**src/rtl/instruction_fetch_unit_pkg.sv**
```systemverilog
// Shared definitions for the fetch stage: widths, reset vector, bubble encoding
// and the per-edge action the fetch pipeline takes.
package instruction_fetch_unit_pkg;

  localparam int DataWidthDefault = 16;
  localparam int AddrBitsDefault = 16;
  localparam int ResetVectorDefault = 0;

  // Later stages treat an InstrValid=0 slot as this instruction.
  localparam logic [15:0] NopEncoding = 16'h0000;

  typedef enum logic [1:0] {
    ActAdvance,
    ActStall,
    ActBranch
  } fetchAction_t;

  // A branch redirect always beats a decode stall.
  function automatic fetchAction_t decodeAction(input logic branchTaken, input logic stall);
    if (branchTaken) return ActBranch;
    if (stall) return ActStall;
    return ActAdvance;
  endfunction

endpackage

```
**src/rtl/instruction_fetch_unit_skid.sv**
```systemverilog
// One-entry holding register for the instruction whose memory data arrives
// while decode is stalled; selData presents it in place of live memory data.
module fetch_skid_buffer #(
  parameter int DataWidth = 16
) (
  input  logic                 clk,
  input  logic                 rstN,
  input  logic [DataWidth-1:0] readData,
  input  logic                 captureEn,
  input  logic                 flush,
  output logic                 skidValid,
  output logic [DataWidth-1:0] selData
);

  logic [DataWidth-1:0] skidDataReg;
  logic                 skidValidReg;

  always_ff @(posedge clk or negedge rstN) begin
    if (!rstN) begin
      skidDataReg  <= '0;
      skidValidReg <= 1'b0;
    end else if (flush) begin
      skidValidReg <= 1'b0;
    end else if (captureEn) begin
      skidDataReg  <= readData;
      skidValidReg <= 1'b1;
    end
  end

  assign skidValid = skidValidReg;
  assign selData   = skidValidReg ? skidDataReg : readData;

endmodule

```
**src/rtl/instruction_fetch_unit.sv**
```systemverilog
// Fetch stage: owns the PC, pairs one-cycle-latency memory data with the PC
// that requested it, and drives the IF/ID register with stall and redirect.
module instruction_fetch_unit
  import instruction_fetch_unit_pkg::*;
#(
  parameter int DataWidth = DataWidthDefault,
  parameter int AddrBits = AddrBitsDefault,
  parameter logic [AddrBits-1:0] ResetVector = AddrBits'(ResetVectorDefault)
) (
  input  logic                 CLK,
  input  logic                 RST_n,
  output logic [AddrBits-1:0]  ReadAddr,
  input  logic [DataWidth-1:0] ReadData,
  input  logic                 Stall,
  input  logic                 BranchTaken,
  input  logic [AddrBits-1:0]  BranchTarget,
  output logic [DataWidth-1:0] Instr,
  output logic [AddrBits-1:0]  InstrPC,
  output logic [AddrBits-1:0]  InstrPCPlus1,
  output logic                 InstrValid
);

  fetchAction_t         action;
  logic [AddrBits-1:0]  pcReg;
  logic [AddrBits-1:0]  f2PcReg;
  logic                 f2ValidReg;
  logic [DataWidth-1:0] instrReg;
  logic [AddrBits-1:0]  instrPcReg;
  logic [AddrBits-1:0]  instrPcPlus1Reg;
  logic                 instrValidReg;
  logic                 skidValid;
  logic [DataWidth-1:0] selData;
  logic                 skidCapture;
  logic                 skidFlush;

  assign action = decodeAction(BranchTaken, Stall);

  // Only the first stall edge sees data for f2PcReg; later ones see a re-read of pcReg.
  assign skidCapture = (action == ActStall) && !skidValid && f2ValidReg;
  assign skidFlush   = (action != ActStall);

  fetch_skid_buffer #(
    .DataWidth(DataWidth)
  ) skid (
    .clk      (CLK),
    .rstN     (RST_n),
    .readData (ReadData),
    .captureEn(skidCapture),
    .flush    (skidFlush),
    .skidValid(skidValid),
    .selData  (selData)
  );

  always_ff @(posedge CLK or negedge RST_n) begin
    if (!RST_n) begin
      pcReg           <= ResetVector;
      f2PcReg         <= '0;
      f2ValidReg      <= 1'b0;
      instrReg        <= DataWidth'(NopEncoding);
      instrPcReg      <= '0;
      instrPcPlus1Reg <= '0;
      instrValidReg   <= 1'b0;
    end else begin
      case (action)
        ActBranch: begin
          pcReg         <= BranchTarget;
          f2ValidReg    <= 1'b0;
          instrValidReg <= 1'b0;
        end
        ActAdvance: begin
          instrReg        <= selData;
          instrPcReg      <= f2PcReg;
          instrPcPlus1Reg <= f2PcReg + AddrBits'(1);
          instrValidReg   <= f2ValidReg;
          f2PcReg         <= pcReg;
          f2ValidReg      <= 1'b1;
          pcReg           <= pcReg + AddrBits'(1);
        end
        default: ;
      endcase
    end
  end

  assign ReadAddr     = pcReg;
  assign Instr        = instrReg;
  assign InstrPC      = instrPcReg;
  assign InstrPCPlus1 = instrPcPlus1Reg;
  assign InstrValid   = instrValidReg;

endmodule

```
**config.mk**
```make
export PLATFORM = asap7
export DESIGN_NAME = instruction_fetch_unit
export DESIGN_NICKNAME = d
export VERILOG_FILES = /design/src/rtl/instruction_fetch_unit_pkg.sv /design/src/rtl/instruction_fetch_unit_skid.sv /design/src/rtl/instruction_fetch_unit.sv
export SDC_FILE = /design/constraint.sdc
export NUM_CORES = 1
export LEC_CHECK = 0
export ABC_AREA = 1
export BUFFER_PORTS_ARGS = -buffer_cell BUFx2_ASAP7_75t_R
export CORE_MARGIN = 3
export CORE_UTILIZATION = 52
export CORNER = BC
export DETAILED_ROUTE_END_ITERATION = 8
export PLACE_DENSITY_LB_ADDON = 0.25
export SLEW_MARGIN = 20
export SYNTH_ARGS = -nofsm -noshare
export SYNTH_HDL_FRONTEND = slang
export SYNTH_SLANG_ARGS = --single-unit
```
**constraint.sdc**
```tcl
# times in ps, capacitances in fF
create_clock -name CLK -period 170 [get_ports CLK]
set_clock_uncertainty 5 [all_clocks]
set_input_delay 8.5 -clock CLK [delete_from_list [all_inputs] [get_ports CLK]]
set_output_delay 8.5 -clock CLK [all_outputs]
set_load 3 [all_outputs]
```
Word level (Yosys, flattened, before mapping):

Index checks and enable logic that the tools add are counted.

* word-level logic and storage cells: 35
* output and inout bits: 65
* flip-flop bits (word level): 99

* bitwise logic cells: 1
* mux-type cells: 13
* equality and inequality tests: 3
* add/sub/neg operators: 2
* reduce and logical (&&, ||, !) cells: 7

Operators with widths (number)
* 16-bit by 1-bit adder with 16-bit output, second input constant: 2
* 16-bit case mux with 2 select lines: 1
* 16-bit two-way mux: 1
* 2-bit two-way mux: 4
* 1-bit two-way mux: 5
* 1-bit case mux with 2 select lines: 2
* 2-bit nonzero test: 2
* 2-bit by 1-bit equality test with 1-bit output, second input constant: 1
* 2-bit equality test, second input constant: 1
* 1-bit logical AND: 2
* 2-bit logical NOT: 1
* 2-bit by 1-bit inequality test with 1-bit output, second input constant: 1
* 2-bit AND reduction: 1
* 1-bit logical NOT: 1
* 1-bit NOT: 1

Logic depth before layout (Yosys ltp):

* depth after elaboration: 9
* depth in mapped cells: 8
* gate-level depth less buffers: 6

Modules after synthesis:

From an unflattened synthesis, not the netlist that was laid out.

* cell total of the unflattened synthesis: 602
* area total of the unflattened synthesis: 84.447 um^2

By module, submodules not included
* instruction_fetch_unit: instances 1, cells an instance 474, area each 65.989 um^2
* fetch_skid_buffer: instances 1, cells an instance 128, area each 18.458 um^2

Worst setup path after synthesis:

Ideal clock, no wire load.

* path type: flip-flop to flip-flop
* start: reg pcReg[1], in the netlist ReadAddr[1]
* end: reg pcReg[8], in the netlist ReadAddr[8]
* stages on the path, launching flop included: 6
* path slack: -7.4 ps
* arrival time: 157.6 ps
* path buffers: 0
* clock period less this slack: 177.4 ps
* data required time: 150.2 ps
* path through: DFFASRHQNx1 -> NOR2x1 -> NAND2x1 -> NOR2x1 -> XOR2x2 -> AO21x1

* longest elaborated chain between the ends: 2

Ends and longest elaborated chain
* start: declaration: line instruction_fetch_unit.sv:24 `logic [AddrBits-1:0] pcReg;`
* start signal: assignment: line instruction_fetch_unit.sv:56 `pcReg <= ResetVector;`
* start signal: assignment: line instruction_fetch_unit.sv:66 `pcReg <= BranchTarget;`
* start signal: assignment: line instruction_fetch_unit.sv:77 `pcReg <= pcReg + AddrBits'(1);`
* 16-bit by 1-bit adder with 16-bit output: line instruction_fetch_unit.sv:77
* 16-bit case mux with 2 select lines: line instruction_fetch_unit.sv:64 `case (action)`

Every way passes these cells.
A chain may end at the register's enable or synchronous reset.

Worst setup path after layout:

* start: reg pcReg[2], in the netlist ReadAddr[2]
* end: reg pcReg[8], in the netlist ReadAddr[8]

Same word-level chain as after synthesis.

==> metrics.md <==
| Metric | Value |
|---|---|
| DRT Pass-1 Iters | `2` |
| First-pass GRT wire length | `2850 um` |
| Max VDD drop | `0.00704 V` |
| Diode count | `0` |
| Share of cells above drive strength 1 | `0.386` |
| Relative slew slack | `0.591` |
| Seq/Total Area, Yosys | `0.485` |
| Reg2reg path depth | `5` |
| Hold Path Depth | `5` |
| Via count | `6077` |
| Antenna violation net count after detailed routing | `0` |
| Sink Count | `99` |
| Num ports | `101` |
| Crit path arrival time | `between 200 and 250 ps` |
| Max-slew violation count | `0` |
| Worst R2R Start | `ReadAddr[2]$_DFFE_PN0P_` |
| Worst Max-Slew Pin Slew | `about 130 ps` |
| Width of the die | `about 18 um` |
| Worst hold slack | `between 2 and 2.5 ps` |
| Crit path max-delay family | `simple AND/OR/NAND/NOR gates` |
| Top cells by area, synth | `DFFASRHQNx1 (49%), NOR2x1 (9.8%), AO21x1 (8.6%)` |
| Via density per instance | `6.13` |
| Die area | `331 um^2` |
| Status | `finished, final reports clean` |
| Final setup viols | `0` |
| Ys flop type | `DFFASRHQNx1` |
| Wirelength per Cell | `between 1.5 and 2 um` |
| Mapped Area | `77.3 um^2` |
| Hold Crit Class | `in2reg` |
| Fin crit period | `169 ps` |
| Synth area leader | `DFFASRHQNx1` |
| Starting Density | `0.536` |
| WP data required | `202 ps` |
| Max Cap Viol | `0` |
| Worst-path maximum fanout | `4` |
| PD cells | `around 23000 nW/um^2` |
| Drt total wl | `approximately 1800 um` |
| Clock Tree Buf Depth | `2` |
| Worst path cell trace | `NOR2x1, NAND2x1, NOR2x1, XOR2x2, AO21x1` |
| Most used cell, CP | `NOR2x1` |
| Period utilization | `0.992` |
| Critical-path top delay cell | `DFFASRHQNx1` |
| Setup TNS | `0 ps` |
| Largest net degree at the start of global routing | `41` |
| RSZ-0062 raised after global routing | `true` |
| Setup crit end kind | `flop` |
| Setup slack, reg-to-reg | `1 ps` |
| Syn. warnings | `1` |
| Buffers added on ports | `100` |
| Stages on worst setup path | `5` |
| Most common cell after layout, fill and taps aside | `BUFx2` |
| Setup crit start kind | `flop` |
| Max Freq | `5930 MHz` |
| Endpoints failing hold | `0` |
| Max incr delay on CP | `50 ps` |
| # rows | `44` |
| Mapped Cells | `549` |
| Placed wire-length estimate | `1310 um` |
| Core area | `144 um^2` |
| Worst setup path category | `reg2reg` |
| Crit path from | `ReadAddr[2]$_DFFE_PN0P_` |
| Die Y | `18.2 um` |
| Worst-Skew Late Latency | `51 ps` |
| DRC Markers | `0` |
| Min-delay src | `BranchTarget[0]` |
| Synth Area per Inst | `~0.14 um^2` |
| 1st-iter DRT viols | `between 100 and 150` |
| Leakage power | `between 40 and 50 nW` |
| Worst-path clk slew | `21 ps` |
| CTS tree | `done` |
| Root buf cell | `BUFx4` |
| Crit path buffers/inverters | `0` |
| Most frequent cells in the layout | `BUFx2 (220), DFFASRHQNx1 (99), TIEHIx1 (99), NOR2x1 (84), INVx1 (77)` |
| Routability Congestion | `0.526` |
| Htree depth | `3` |
| Count of cell types in the netlist | `31` |
| Seq cells post-synth | `slightly below 100` |
| Layout area overhead | `35.6%` |
| Total gr overflow | `0` |
| Total CTS buffers | `9` |
| Area fraction of the dominant cell type after synthesis | `0.485` |
| Nets | `935` |
| Total GRT Usage | `0.0674` |
| Async SR Flop Fraction | `1.00` |
| Vias in the first global route | `5739` |
power by group:
part | switching, mW | internal [mW]
clock | 0.301 | 0.248
combinational | 0.475 | 0.425
sequential | 0.101 | 0.903
total | 0.877 | 1.58
kinds of logic (layout without fill, tap and decap cells):
family | Yosys count | count (layout) | synth area share
and+or+nand+nor | 183 | 184 | 0.225
xor gates and xnor gates | 8 | 8 | 0.0166
other | 1 | 99 | 0.000566
buffers and inverters | 112 | 368 | 0.0775
DFF | 99 | 99 | 0.485
AOI/OAI and AO/OA | 146 | 146 | 0.195
metrics by stage:
step	utilization	power [mW]	std cells	setup WS (ps)	cell area [um^2]
2_1_floorplan	-	1.57	647	-5.32	81.7
3_3_place_gp	0.644	1.80	843	6.71	92.9
3_5_place_dp	0.644	1.81	843	2.01	92.9
4_1_cts	0.720	2.45	983	0.390	104
5_1_grt	0.726	2.54	992	-2.98	105
6_report	0.726	2.45	992	1.38	105
synth_stat cells (2+ instances only):
master,count
AND2x2,16
AND3x1,6
AO21x1,76
AO22x1,9
AOI21x1,17
AOI22x1,5
BUFx2,22
BUFx3,4
BUFx6f,2
DFFASRHQNx1,99
INVx1,80
INVx2,3
NAND2x1,55
NAND2x2,3
NAND3x1,5
NOR2x1,87
NOR3x1,6
OA211x2,17
OA21x2,6
OAI21x1,13
OAI22x1,2
XOR2x2,7
flip-flops by register name, summed over array words and instances (netlist names), 16 cells and up:
name	count
f2PcReg	16
InstrPCPlus1	16
Instr	16
skid.skidDataReg	16
InstrPC	16
ReadAddr	16
path summary, 6_finish.rpt:
kind                                          endpoint
setup / recovery               ReadAddr[8]$_DFFE_PN0P_
hold / removal                 ReadAddr[0]$_DFFE_PN0P_
setup reg to reg               ReadAddr[8]$_DFFE_PN0P_
hold reg to reg            InstrPCPlus1[2]$_DFFE_PN0P_
max in group asynchronous       f2PcReg[7]$_DFFE_PN0P_
min in group asynchronous  InstrPCPlus1[8]$_DFFE_PN0P_
metal layers:
metal,GRT usage,vias to the layer above,wire length [um],part of all wire
M7,0,-,0,0
M3,0.140,384,915,0.50
M4,0.0325,70,246,0.13
M5,0.0225,0,77,0.042
M6,0,0,0,0
M1,-,2341,-,-
M2,0.132,3282,582,0.32
layout make-up:
type                       count  area (um^2)
inverter                      84         3.79
sequential                    99         37.5
fill                         716         39.5
timing repair buffer         268         20.7
clock inverter                 4        0.350
clock buffer                  12         1.56
multi-input combinational    338         34.0
tie                           99         4.33
tap                           88         2.57
worst reg2reg max path: stages (launching register included):
cell	delay, ps
DFFASRHQNx1	50
NOR2x1	16
NAND2x1	22
NOR2x1	21
XOR2x2	29
AO21x1	13
repair_timing:
action / 4_1_cts / 5_1_grt
hold buffers: 121 / 1
setup buffers: 3 / 7
pin swaps: 0 / 8
endpoints found under the setup margin: 5 / 19
endpoints found under the hold margin: 150 / 1
gates resized for setup: 0 / 6
cloned: 0 / 1
Power figures use the tool's default switching activity.
